`config.mk`:
```
export PLATFORM = ihp-sg13g2
export DESIGN_NAME = sim_uart_tx_bridge
export DESIGN_NICKNAME = d
export VERILOG_FILES = /design/src/rtl/sim_uart_pkg.sv /design/src/rtl/sim_uart_fifo.sv /design/src/rtl/sim_uart_tx_bridge.sv
export SDC_FILE = /design/constraint.sdc
export NUM_CORES = 1
export LEC_CHECK = 0
export BUFFER_PORTS_ARGS = -buffer_cell sg13g2_buf_2
export CAP_MARGIN = 5
export CORE_MARGIN = 35
export CORE_UTILIZATION = 31
export DETAILED_ROUTE_END_ITERATION = 6
export GPL_ROUTABILITY_DRIVEN = 0
export HOLD_SLACK_MARGIN = 0.1
export PLACE_DENSITY_LB_ADDON = 0.3
export SLEW_MARGIN = 20
export SYNTH_ARGS = -nofsm -noshare
export SYNTH_HDL_FRONTEND = slang
export SYNTH_SLANG_ARGS = --single-unit
```
`constraint.sdc`:
```
create_clock -name clock -period 1.53 [get_ports clock]
set_input_delay 0.0765 -clock clock [delete_from_list [all_inputs] [get_ports clock]]
set_output_delay 0.0765 -clock clock [all_outputs]
set_load 0.02 [all_outputs]
```
`src/rtl/sim_uart_pkg.sv`:
```
// Shared register offsets, STATUS bit positions and TX state encoding for the
// SimTop console bridge.
package sim_uart_pkg;

  localparam logic [7:0] UART_TXDATA  = 8'h00;
  localparam logic [7:0] UART_STATUS  = 8'h04;
  localparam logic [7:0] UART_RXDATA  = 8'h08;
  localparam logic [7:0] UART_TRAP    = 8'h0C;
  localparam logic [7:0] UART_TXCOUNT = 8'h10;

  localparam int STAT_EMPTY     = 0;
  localparam int STAT_FULL      = 1;
  localparam int STAT_TRAP_PEND = 2;
  localparam int STAT_HALTED    = 3;
  localparam int STAT_COUNT_LSB = 8;

  typedef enum logic [1:0] {
    IDLE   = 2'd0,
    PACE   = 2'd1,
    HALTED = 2'd2
  } uart_tx_state_e;

endpackage

```
`src/rtl/sim_uart_fifo.sv`:
```
// Synchronous FIFO with an explicit occupancy counter; full/empty come from the
// counter so the pointers can wrap naturally at log2(DEPTH) bits.
module sim_uart_fifo #(
  parameter int DEPTH = 16,
  parameter int WIDTH = 8,
  localparam int AW = $clog2(DEPTH)
) (
  input  logic             clock,
  input  logic             reset,
  input  logic             i_push,
  input  logic [WIDTH-1:0] i_wdata,
  input  logic             i_pop,
  output logic [WIDTH-1:0] o_rdata,
  output logic [AW:0]      o_count,
  output logic             o_full,
  output logic             o_empty
);

  logic [WIDTH-1:0] r_mem [DEPTH];
  logic [AW-1:0]    r_wr_ptr;
  logic [AW-1:0]    r_rd_ptr;
  logic [AW:0]      r_count;
  logic             w_push;
  logic             w_pop;

  assign o_full  = (r_count == (AW+1)'(DEPTH));
  assign o_empty = (r_count == '0);
  assign o_count = r_count;
  assign o_rdata = r_mem[r_rd_ptr];

  assign w_push = i_push && !o_full;
  assign w_pop  = i_pop && !o_empty;

  always_ff @(posedge clock or posedge reset) begin
    if (reset) begin
      r_wr_ptr <= '0;
      r_rd_ptr <= '0;
      r_count  <= '0;
    end else begin
      if (w_push) r_wr_ptr <= r_wr_ptr + 1'b1;
      if (w_pop)  r_rd_ptr <= r_rd_ptr + 1'b1;
      case ({w_push, w_pop})
        2'b10:   r_count <= r_count + 1'b1;
        2'b01:   r_count <= r_count - 1'b1;
        default: r_count <= r_count;
      endcase
    end
  end

  always_ff @(posedge clock) begin
    if (w_push) r_mem[r_wr_ptr] <= i_wdata;
  end

endmodule

```
`src/rtl/sim_uart_tx_bridge.sv`:
```
// MMIO console bridge: buffers TX characters, paces emission, emits the trap marker last.
// Optional TX statistics counter at 0x10 is built when SIM_UART_TX_STATS_EN is defined.
module sim_uart_tx_bridge
  import sim_uart_pkg::*;
#(
  parameter int FIFO_DEPTH  = 16,
  parameter int PACE_CYCLES = 0,
  parameter int ADDR_W      = 5
) (
  input  logic              clock,
  input  logic              reset,
  input  logic              req_valid,
  output logic              req_ready,
  input  logic              req_write,
  input  logic [ADDR_W-1:0] req_addr,
  input  logic [31:0]       req_wdata,
  output logic              resp_valid,
  output logic [31:0]       resp_rdata,
  output logic              io_uart_out_valid,
  output logic [7:0]        io_uart_out_ch,
  output logic              io_uart_in_valid,
  input  logic [7:0]        io_uart_in_ch
);

  localparam int CW = $clog2(FIFO_DEPTH) + 1;
  localparam int PW = (PACE_CYCLES > 1) ? $clog2(PACE_CYCLES) : 1;
  localparam logic [PW-1:0] PACE_LOAD = PW'((PACE_CYCLES > 0) ? PACE_CYCLES - 1 : 0);

  uart_tx_state_e r_state;
  uart_tx_state_e w_state_nxt;

  logic [ADDR_W-1:0] w_off;
  logic              w_sel_tx, w_sel_status, w_sel_rx, w_sel_trap, w_sel_txcount;
  logic              w_accept, w_rd, w_wr;
  logic              w_push, w_pop, w_trap_wr, w_trap_emit, w_pace_load;
  logic              w_full, w_empty, w_halted;
  logic [CW-1:0]     w_count;
  logic [7:0]        w_count8;
  logic [7:0]        w_fifo_rdata;
  logic [31:0]       w_status, w_rdata, w_tx_count;
  logic              w_out_valid;
  logic [7:0]        w_out_ch;
  logic              r_trap_pending;
  logic [6:0]        r_trap_code;
  logic [PW-1:0]     r_pace_cnt;
  logic              r_resp_valid;
  logic [31:0]       r_resp_rdata;
  logic              w_unused;

  assign w_off         = {req_addr[ADDR_W-1:2], 2'b00};
  assign w_sel_tx      = (w_off == ADDR_W'(UART_TXDATA));
  assign w_sel_status  = (w_off == ADDR_W'(UART_STATUS));
  assign w_sel_rx      = (w_off == ADDR_W'(UART_RXDATA));
  assign w_sel_trap    = (w_off == ADDR_W'(UART_TRAP));
  assign w_sel_txcount = (w_off == ADDR_W'(UART_TXCOUNT));
  assign w_unused      = ^{req_addr[1:0], req_wdata[31:7]};

  assign w_halted  = (r_state == HALTED);
  // Only a TXDATA write into a full FIFO stalls; once halted those writes are dropped anyway.
  assign req_ready = !reset && !(req_write && w_sel_tx && w_full && !w_halted);
  assign w_accept  = req_valid && req_ready;
  assign w_rd      = w_accept && !req_write;
  assign w_wr      = w_accept && req_write;
  assign w_push    = w_wr && w_sel_tx && !r_trap_pending && !w_halted;
  assign w_trap_wr = w_wr && w_sel_trap && !r_trap_pending && !w_halted;

  assign io_uart_in_valid = w_rd && w_sel_rx;

  sim_uart_fifo #(
    .DEPTH (FIFO_DEPTH),
    .WIDTH (8)
  ) u_fifo (
    .clock   (clock),
    .reset   (reset),
    .i_push  (w_push),
    .i_wdata ({1'b0, req_wdata[6:0]}),
    .i_pop   (w_pop),
    .o_rdata (w_fifo_rdata),
    .o_count (w_count),
    .o_full  (w_full),
    .o_empty (w_empty)
  );

  assign w_count8 = 8'(w_count);

  always_comb begin
    w_status = '0;
    w_status[STAT_EMPTY]              = w_empty;
    w_status[STAT_FULL]               = w_full;
    w_status[STAT_TRAP_PEND]          = r_trap_pending;
    w_status[STAT_HALTED]             = w_halted;
    w_status[STAT_COUNT_LSB +: 8]     = w_count8;
  end

  always_comb begin
    w_rdata = '0;
    if (w_rd) begin
      if (w_sel_status)       w_rdata = w_status;
      else if (w_sel_rx)      w_rdata = {24'b0, io_uart_in_ch};
      else if (w_sel_txcount) w_rdata = w_tx_count;
    end
  end

`ifdef SIM_UART_TX_STATS_EN
  logic [31:0] r_tx_count;
  always_ff @(posedge clock or posedge reset) begin
    if (reset)      r_tx_count <= '0;
    else if (w_pop) r_tx_count <= r_tx_count + 32'd1;
  end
  assign w_tx_count = r_tx_count;
`else
  assign w_tx_count = '0;
`endif

  always_ff @(posedge clock or posedge reset) begin
    if (reset) begin
      r_resp_valid <= 1'b0;
      r_resp_rdata <= '0;
    end else begin
      r_resp_valid <= w_accept;
      r_resp_rdata <= w_rdata;
    end
  end

  assign resp_valid = r_resp_valid;
  assign resp_rdata = r_resp_rdata;

  always_ff @(posedge clock or posedge reset) begin
    if (reset) begin
      r_trap_pending <= 1'b0;
      r_trap_code    <= '0;
    end else if (w_trap_wr) begin
      r_trap_pending <= 1'b1;
      r_trap_code    <= req_wdata[6:0];
    end else if (w_trap_emit) begin
      r_trap_pending <= 1'b0;
    end
  end

  always_ff @(posedge clock or posedge reset) begin
    if (reset) r_state <= IDLE;
    else       r_state <= w_state_nxt;
  end

  // The trap is only considered from IDLE with an empty FIFO, which keeps it behind all data.
  always_comb begin
    w_state_nxt = r_state;
    w_pop       = 1'b0;
    w_out_valid = 1'b0;
    w_out_ch    = '0;
    w_trap_emit = 1'b0;
    w_pace_load = 1'b0;
    case (r_state)
      IDLE: begin
        if (!w_empty) begin
          w_pop       = 1'b1;
          w_out_valid = 1'b1;
          w_out_ch    = w_fifo_rdata;
          if (PACE_CYCLES > 0) begin
            w_pace_load = 1'b1;
            w_state_nxt = PACE;
          end
        end else if (r_trap_pending) begin
          w_out_valid = 1'b1;
          w_out_ch    = {1'b1, r_trap_code};
          w_trap_emit = 1'b1;
          w_state_nxt = HALTED;
        end
      end
      PACE: begin
        if (r_pace_cnt == '0) w_state_nxt = IDLE;
      end
      HALTED: w_state_nxt = HALTED;
      default: w_state_nxt = IDLE;
    endcase
  end

  always_ff @(posedge clock or posedge reset) begin
    if (reset)                                 r_pace_cnt <= '0;
    else if (w_pace_load)                      r_pace_cnt <= PACE_LOAD;
    else if (r_state == PACE && r_pace_cnt != '0) r_pace_cnt <= r_pace_cnt - 1'b1;
  end

  assign io_uart_out_valid = w_out_valid;
  assign io_uart_out_ch    = w_out_ch;

endmodule
```
==> impl_metrics.py, run 1 <==
metrics = {
    "clocking": {
        "path_clk_slew_ns": 0.02,
        "clk_latency_ns": 0.37,
        "htree_levels": 5,
        "cts_buffers": 49,
        "root_buffer": "buf_8",
        "cts_tree": "built",
        "cts.sink_count": 148,
        "cts.path.max_buffers": 3,
    },
    "synthesis": {
        "syn_inst": 492,
        "synth.distinct_cells": 28,
        "synth_seq_cells": 148,
        "synth.yosys.seq_area_share_pct": 57.8,
        "synth_comb_area_leader": "multiplexers",
        "synth_compound_gate_area_share_pct": 1.23,
        "yosysWarnings": 1,
        "synth.largest_area_cell": "dfrbpq_1",
        "synth_mux_area_share_pct": 27.8,
        "syn_avg_cell_area_um2": 25.5,
        "synthSimpleGateAreaFrac_pct": 5.71,
        "synth.top_cell.area_share_pct": 57.8,
        "syn_area_mm2": 0.0125,
        "yosys-top-cells-area": "dfrbpq_1 58%, mux2_1 18%, mux4_1 10%",
        "synth_xor_area_share_pct": 1.39,
    },
    "worst_setup_path": {
        "r2r_end": "u_fifo.r_mem[0][0]",
        "cp.required_ns": 1.45,
        "end_kind": "output port",
        "ff2ff_setup_slack_ns": 0.08,
        "worst-path-stages": 6,
        "crit_start": "u_fifo.r_rd_ptr[1]",
        "cp_top_family": "multiplexers",
        "start_kind": "flip-flop",
        "path_max_fanout": 8,
        "crit_path_end": "io_uart_out_ch[4]",
        "max_stage_delay_ns": 0.25,
        "r2r.worst_path.cells": 10,
        "crit_path_top_delay_cell": "dfrbpq_2",
        "crit_type": "flip-flop to output port",
        "worstPathArrival_ns": 1.53,
        "path_buf_inv": 3,
        "crit_chain": "buf_8 -> mux4_1 -> mux4_1 -> a22oi_1 -> inv_2 -> buf_8",
        "r2r_start": "u_fifo.o_count[2]",
    },
    "global_routing": {
        "grt_pass1_vias": 4883,
        "grt_max_degree": 17,
        "gr-total-overflow": 0,
        "grt_pass1_wl_um": 35800,
        "antenna_found_initial": 0,
        "grt_usage_pct": 4.27,
    },
    "die": {
        "die_w_um": 271,
        "fp.dieH_um": 271,
        "taps": 0,
        "die_area_mm2": 0.0735,
        "rows": 52,
        "core_mm2": 0.0394,
        "io_pins": 93,
        "start_util_pct": 31.8,
    },
    "sta": {
        "tns_ns": -0.297,
        "skew_ns": 0.00665,
        "drv_fanout": 1,
        "max_freq_ghz": 0.624,
        "drv_slew": 0,
        "final_hold_viol_count": 0,
        "rsz0062_at_grt": "yes",
        "setup_slack_ns": -0.0719,
        "tightest_slew_ns": 0.254,
        "fin_crit_ns": 1.60,
        "post-route-period-util_pct": 105,
        "slew_headroom_pct": 89.9,
        "setup_viol": 6,
        "hold_slack_ns": 0.142,
    },
    "finish": {
        "finalNetCount": 806,
        "fillers": 2254,
        "area_growth_pct": 31.5,
        "final_common_cell": "dfrbpq_1",
        "final_cells": 767,
        "multi_input_area_mm2": 0.00466,
        "seqCellArea_mm2": 0.00726,
        "diodes": 0,
        "utilization_pct": 41.8,
        "drive_gt1_share_pct": 20.3,
        "final_cell_mix": "144 x dfrbpq_1, 122 x mux2_1, 112 x tiehi, 56 x buf_8, 45 x buf_2",
    },
    "detailed_routing": {
        "first_iter_violations": 149,
        "wl_per_cell_um": 31.2,
        "wirelength_um": 23900,
        "drcViolationCount": 0,
        "wl_metal4_um": 81,
        "wl_metal2_um": 12700,
        "postRouteAntennaNets": 0,
        "wl_metal3_um": 11100,
        "firstDrtPassIters": 4,
        "route.vias.total": 4312,
        "vias_per_cell": 5.62,
    },
    "power_and_ir_drop": {
        "total_leakage_power_nw": 1570,
        "power_mw": 9.89,
        "power.density_mw_per_mm2": 600,
        "ir_drop_v": 0.0108,
    },
    "hold_path": {
        "worstHoldPathType": "input port to flip-flop",
    },
    "placed_design": {
        "portBuffers": 46,
        "placedCellCount": 659,
        "dpl.hpwl_um": 17600,
    },
    "status": {
        "violations": "max-fanout violations, negative setup slack",
        "outcome": "complete, but fails checks",
    },
    "job": {
        "cap_viol_max_count": 0,
    },
}
==> worst min-delay path by stage <==
stage | start | endpoint | slack, ns | depth (start not counted)
after floorplan | io_uart_in_ch[4] | resp_rdata[4] | 0.16 | 1
after global placement | io_uart_in_ch[4] | resp_rdata[4] | 0.23 | 2
after detailed placement | io_uart_in_ch[5] | resp_rdata[5] | 0.23 | 2
after CTS | req_write | resp_rdata[12] | 0.10 | 4
after global routing | req_write | resp_rdata[6] | 0.13 | 4
final | req_write | resp_rdata[6] | 0.14 | 4
==> worst min-delay path, cell delays in order <==
cell and delay (ns):
buf_2 0.06, or3_1 0.15, nor2b_2 0.10, and2_1 0.09
==> logic make-up after synthesis <==
logic type,after synthesis
AOI/OAI and AO/OA,15
buffers and inverters,81
muxes,156
xor gates and xnor gates,12
DFF,148
other,2
and+or+nand+nor,78
==> cell usage after synthesis <==
cell type	number
nand2_1	11
inv_1	10
nor2b_1	7
or3_1	1
and2_1	13
buf_2	7
xnor2_1	8
nor4_1	9
xor2_1	4
o21ai_1	2
nor3_1	11
nor2_1	9
mux4_1	33
a21oi_1	3
buf_1	48
buf_8	5
buf_4	11
tielo	1
mux2_1	123
tiehi	1
nand4_1	2
nor4_2	1
nand3_1	5
nand3b_1	2
a22oi_1	10
dfrbpq_1	148
nor2_2	1
nand2b_1	6
==> metal layers <==
layer / GRT usage, % / up-vias / part of all wire [%]
Metal5: 0 / - / 0
Metal3: 7.41 / 27 / 46
Metal1: - / 2304 / -
Metal2: 9.90 / 1981 / 53
Metal4: 0 / 0 / 0.34
==> area by class of cell <==
| cell class | instances | share of cell area, % |
|---|---|---|
| multi-input combinational | 261 | 28.2 |
| clock buffer | 49 | 9.12 |
| tie | 131 | 5.76 |
| sequential | 148 | 44.0 |
| clock inverter | 12 | 0.396 |
| inverter | 10 | 0.352 |
| timing repair buffer | 156 | 12.1 |
==> registers in the layout, indices dropped and copies added, names as in the netlist <==
| signal | count |
|---|---|
| resp_valid | 1 |
| r_trap_code | 7 |
| resp_rdata | 13 |
| u_fifo.r_mem | 112 |
| u_fifo.o_count | 5 |
| u_fifo.r_rd_ptr | 4 |
| r_state | 1 |
| r_trap_pending | 1 |
| u_fifo.r_wr_ptr | 4 |
==> stage by stage <==
step                      instance area, µm²  setup WS, ns
after global placement                 13900        0.0266
final                                  16500       -0.0719
after global routing                   16500        -0.177
after floorplan                        13500        0.0180
after detailed placement               13900        0.0348
after CTS                              16200        -0.123
==> power breakdown <==
group | switching (mW) | total (mW) | internal [mW]
Clock | 1.35 | 4.47 | 3.12
Sequential | 0.000782 | 5.24 | 5.23
Combinational | 0.120 | 0.188 | 0.0677
==> timing repair <==
item | in CTS | in global routing
setup endpoints to repair | 7 | 59
setup buffers | 12 | 7
hold endpoints to repair | 73 | 0
gates resized for setup | 24 | 35
hold buffers | 31 | 0
pin swaps | 6 | 8
(Power assumes the default switching activity.)
==> inputs of run 2 (changes only) <==
Settings changed: BUFFER_PORTS_ARGS -buffer_cell sg13g2_buf_2 to default, CTS_CLUSTER_DIAMETER from default to 120, DONT_BUFFER_PORTS from default to 1.
==> impl_metrics.py, run 2 (same netlist as run 1, synthesis figures left out) <==
metrics = {
    "finish": {
        "drive_gt1_share_pct": 14.1,
        "seqCellArea_mm2": 0.00726,
        "diodes": 0,
        "multi_input_area_mm2": 0.00458,
        "area_growth_pct": 27.6,
        "largest_register_ffs": 112,
        "fillers": 2317,
        "final_common_cell": "dfrbpq_1",
        "regMostFlops": "u_fifo.r_mem",
        "finalNetCount": 779,
        "utilization_pct": 40.6,
        "final_cell_mix": "142 x dfrbpq_1, 123 x mux2_1, 112 x tiehi, 56 x buf_1, 43 x buf_8",
    },
    "power_and_ir_drop": {
        "power.density_mw_per_mm2": 618,
        "total_leakage_power_nw": 1580,
        "ir_drop_v": 0.0137,
    },
    "detailed_routing": {
        "first_iter_violations": 191,
        "firstDrtPassIters": 4,
        "vias_per_cell": 5.87,
        "postRouteAntennaNets": 0,
        "drcViolationCount": 0,
        "wl_metal4_um": 441,
        "route.vias.total": 4345,
        "wl_metal3_um": 11300,
        "wirelength_um": 25200,
        "wl_per_cell_um": 34.1,
        "wl_metal2_um": 13400,
    },
    "die": {
        "die_area_mm2": 0.0735,
        "start_util_pct": 31.8,
        "fp.dieH_um": 271,
        "core_mm2": 0.0394,
        "die_w_um": 271,
        "rows": 52,
        "io_pins": 93,
        "taps": 0,
    },
    "global_routing": {
        "grt_pass1_vias": 4502,
        "antenna_found_initial": 0,
        "grt_usage_pct": 4.34,
        "grt_pass1_wl_um": 35400,
        "gr-total-overflow": 0,
        "grt_max_degree": 18,
    },
    "sta": {
        "setup_slack_ns": -0.0326,
        "final_hold_viol_count": 0,
        "tightest_slew_ns": 0.254,
        "post-route-period-util_pct": 102,
        "fin_crit_ns": 1.56,
        "slew_headroom_pct": 89.9,
        "skew_ns": 0.00819,
        "hold_slack_ns": 0.123,
        "rsz0062_at_grt": "yes",
        "drv_fanout": 1,
        "drv_slew": 0,
        "setup_viol": 5,
        "max_freq_ghz": 0.640,
        "tns_ns": -0.0921,
    },
    "clocking": {
        "cts_buffers": 49,
        "path_clk_slew_ns": 0.03,
        "root_buffer": "buf_8",
        "cts_tree": "built",
        "cts.sink_count": 148,
        "cts.path.max_buffers": 3,
        "htree_levels": 5,
        "clk_latency_ns": 0.37,
    },
    "worst_setup_path": {
        "start_kind": "flip-flop",
        "worstPathArrival_ns": 1.49,
        "path_max_fanout": 8,
        "end_kind": "output port",
        "crit_type": "flip-flop to output port",
        "cp.required_ns": 1.45,
    },
    "job": {
        "cap_viol_max_count": 0,
    },
    "status": {
        "violations": "max-fanout violations, negative setup slack",
        "outcome": "complete, but fails checks",
    },
    "placed_design": {
        "portBuffers": 0,
        "dpl.hpwl_um": 17300,
    },
    "hold_path": {
        "worstHoldPathType": "input port to flip-flop",
    },
}
==> run 2: cell count changes in the layout (fill, tap and decap cells not counted), moves of 2 or more <==
cell and change:
buf_2 -31, buf_1 +13, buf_8 -13, dlygate4sd3_1 +5, nor4_1 +4, nor4_2 -4
nor3_1 +3, nor3_2 -3, dfrbpq_1 -2, dfrbpq_2 +2
==> run 2: final timing paths <==
kind                                     from                 end  slack, ns  depth (start not counted)
max in group asynchronous               reset       resp_rdata[8]       0.51                          5
setup / recovery           u_fifo.r_rd_ptr[1]   io_uart_out_ch[2]      -0.03                          6
hold reg to reg             u_fifo.o_count[1]       resp_rdata[9]       0.29                          1
hold / removal                    req_addr[3]      r_trap_pending       0.12                          4
min in group asynchronous               reset          resp_valid       0.33                          2
setup reg to reg                   r_state[1]  u_fifo.r_mem[1][2]       0.12                          7
==> run 2: repair_timing <==
action | 4_1_cts | 5_1_grt
endpoints found under the setup margin | 14 | 54
resized for setup | 16 | 19
setup buffers | 6 | 12
hold endpoints to repair | 138 | 0
pin swaps | 3 | 5
hold buffers | 36 | 0
==> run 2: power breakdown <==
| part | switching, mW | total (mW) | internal, mW |
|---|---|---|---|
| Clock | 1.36 | 4.48 | 3.12 |
| Sequential | 0.00301 | 5.24 | 5.23 |
| Combinational | 0.118 | 0.173 | 0.0553 |
==> run 2: routing by layer <==
layer / share of wire (%) / up-vias / GRT usage, %
Metal1: - / 2254 / -
Metal2: 53 / 2004 / 10.5
Metal3: 45 / 87 / 7.15
Metal4: 1.7 / 0 / 0.0348
Metal5: 0 / - / 0
==> run 2: metrics by stage <==
step                      area, µm²  worst slack (ns)  instances  power, mW
final                         16000           -0.0326        740       9.89
after global routing          16000            -0.151        740       10.1
after CTS                     15700           -0.0756        712       9.91
after detailed placement      13400           -0.0245        609       5.35
after global placement        13400           0.00260        609       5.35
after floorplan               13500            0.0180        621       5.38
==> run 2: layout make-up <==
type                            count  share of cell area, %
Sequential cell                   148                   45.4
Clock inverter                     12                  0.408
Multi-Input combinational cell    261                   28.7
Clock buffer                       49                   9.40
Tie cell                          131                   5.94
Timing Repair Buffer              129                   9.85
Inverter                           10                  0.363
==> run 2: worst max-delay path: stages (launching register included) <==
cell      delay (ns)
dfrbpq_2        0.25
buf_16          0.12
mux4_1          0.27
mux4_1          0.20
a22oi_1         0.13
inv_1           0.06
buf_4           0.09
==> inputs of run 3 (changes only) <==
Settings changed: CORE_MARGIN 35 to default.
==> impl_metrics.py, run 3 (same netlist as run 1, synthesis figures left out) <==
metrics = {
    "detailed_routing": {
        "route.vias.total": 4178,
        "postRouteAntennaNets": 0,
        "wl_metal4_um": 107,
        "wl_per_cell_um": 32.1,
        "wirelength_um": 23700,
        "wl_metal3_um": 10700,
        "vias_per_cell": 5.65,
        "wl_metal2_um": 12900,
        "firstDrtPassIters": 4,
        "drcViolationCount": 0,
        "first_iter_violations": 183,
    },
    "die": {
        "die_area_mm2": 0.0558,
        "io_pins": 93,
        "fp.dieH_um": 236,
        "start_util_pct": 31.8,
        "die_w_um": 236,
        "core_mm2": 0.0394,
        "rows": 52,
        "taps": 0,
    },
    "power_and_ir_drop": {
        "total_leakage_power_nw": 1580,
        "ir_drop_v": 0.0129,
        "power.density_mw_per_mm2": 618,
    },
    "worst_setup_path": {
        "max_stage_delay_ns": 0.21,
        "end_kind": "output port",
        "start_kind": "flip-flop",
        "r2r.worst_path.cells": 9,
        "r2r_end": "u_fifo.r_mem[0][5]",
        "ff2ff_setup_slack_ns": 0.11,
        "r2r_start": "u_fifo.o_count[0]",
        "crit_type": "flip-flop to output port",
        "crit_path_top_delay_cell": "mux4_1",
        "crit_chain": "buf_8 -> buf_16 -> buf_8 -> mux4_1 -> mux4_1 -> a22oi_1 -> inv_2",
        "path_max_fanout": 8,
        "worstPathArrival_ns": 1.48,
        "cp.required_ns": 1.45,
    },
    "placed_design": {
        "portBuffers": 0,
        "dpl.hpwl_um": 16000,
        "dp_slack_ns": -0.0145,
    },
    "global_routing": {
        "grt_pass1_wl_um": 34400,
        "grt_pass1_vias": 4514,
        "antenna_found_initial": 0,
        "gr-total-overflow": 0,
        "grt_usage_pct": 5.56,
        "grt_max_degree": 18,
    },
    "sta": {
        "final_hold_viol_count": 0,
        "setup_viol": 2,
        "skew_ns": 0.0105,
        "tightest_slew_ns": 0.278,
        "setup_slack_ns": -0.0223,
        "max_freq_ghz": 0.644,
        "slew_headroom_pct": 88.9,
        "rsz0062_at_grt": "yes",
        "fin_crit_ns": 1.55,
        "hold_slack_ns": 0.133,
        "drv_fanout": 1,
        "drv_slew": 0,
        "post-route-period-util_pct": 101,
    },
    "clocking": {
        "root_buffer": "buf_8",
        "cts_buffers": 49,
        "htree_levels": 5,
        "cts.sink_count": 148,
        "clk_latency_ns": 0.38,
        "path_clk_slew_ns": 0.03,
        "cts_tree": "built",
        "cts.path.max_buffers": 3,
    },
    "hold_path": {
        "hold_start": "reset",
        "hold_end": "u_fifo.o_count[0]",
        "worstHoldPathType": "input port to flip-flop",
        "hold_depth": 5,
    },
    "job": {
        "cap_viol_max_count": 0,
    },
    "finish": {
        "diodes": 0,
        "finalNetCount": 779,
        "largest_register_ffs": 112,
        "fillers": 2290,
        "regMostFlops": "u_fifo.r_mem",
        "area_growth_pct": 27.8,
        "drive_gt1_share_pct": 14.1,
        "final_common_cell": "dfrbpq_1",
        "final_cell_mix": "145 x dfrbpq_1, 123 x mux2_1, 112 x tiehi, 55 x buf_1, 44 x buf_8",
    },
    "status": {
        "violations": "max-fanout violations, negative setup slack",
        "outcome": "complete, but fails checks",
    },
}
-- run 3: cell count changes in the layout (fill, tap and decap cells not counted), moves of 2 or more --
cell	before	now
dfrbpq_2	6	3
buf_2	14	17
dfrbpq_1	142	145
inv_1	20	18
buf_4	12	8
inv_2	2	4
-- run 3: final cells by class --
type                            instances  area, µm²  share of cell area, %
Clock buffer                           49       1500                   9.38
Clock inverter                         12       65.3                  0.407
Inverter                               10       61.7                  0.385
Multi-Input combinational cell        261       4590                   28.6
Sequential cell                       148       7260                   45.3
Tie cell                              131        951                   5.93
Timing Repair Buffer                  129       1610                   10.0
-- run 3: how the worst max path moves through the flow --
stage                       startpoint                  to  slack, ns
global placement           req_addr[4]  u_fifo.r_mem[1][3]     0.0005
finish              u_fifo.r_rd_ptr[1]   io_uart_out_ch[1]      -0.02
detailed placement          r_state[1]  u_fifo.r_mem[1][4]      -0.01
CTS                 u_fifo.r_rd_ptr[1]   io_uart_out_ch[3]      -0.10
global route        u_fifo.r_rd_ptr[1]   io_uart_out_ch[3]      -0.15
floorplan                        reset       resp_rdata[4]       0.02
-- run 3: layer usage --
metal	GRT usage, %	part of all wire (%)	up-vias
Metal1	-	-	2250
Metal2	13.4	54	1909
Metal3	9.24	45	19
Metal4	0	0.45	0
Metal5	0	0	-
-- run 3: where the power goes --
group | total, mW | internal, mW | switching [mW]
clock | 4.51 | 3.12 | 1.38
combinational | 0.172 | 0.0565 | 0.116
sequential | 5.24 | 5.23 | 0.00286
total | 9.91 | 8.41 | 1.50
-- run 3: worst max-delay path: cells and delay by family, from the launching register on --
kind / cells / cell delay, ns
AOI/OAI and AO/OA: 1 / 0.15
buffers and inverters: 4 / 0.34
DFF: 1 / 0.19
muxes: 2 / 0.41
-- run 3: through the flow --
stage / power, mW / util [%] / setup TNS, ns / instance area, µm² / cells
6_report: 9.91 / 40.7 / -0.0291 / 16000 / 740
5_1_grt: 10.2 / 40.7 / -0.746 / 16000 / 740
4_1_cts: 9.92 / 39.8 / -0.520 / 15700 / 714
3_5_place_dp: 5.35 / 33.8 / -0.0498 / 13300 / 611
3_3_place_gp: 5.35 / 33.8 / 0 / 13300 / 611
2_1_floorplan: 5.38 / - / 0 / 13500 / 621
-- run 3: repair_timing --
| action | 4_1_cts | 5_1_grt |
|---|---|---|
| hold buffers | 37 | 0 |
| hold endpoints to repair | 139 | 0 |
| setup endpoints to repair | 48 | 78 |
| pin swaps | 3 | 5 |
| resized for setup | 20 | 25 |
| setup buffers | 5 | 11 |
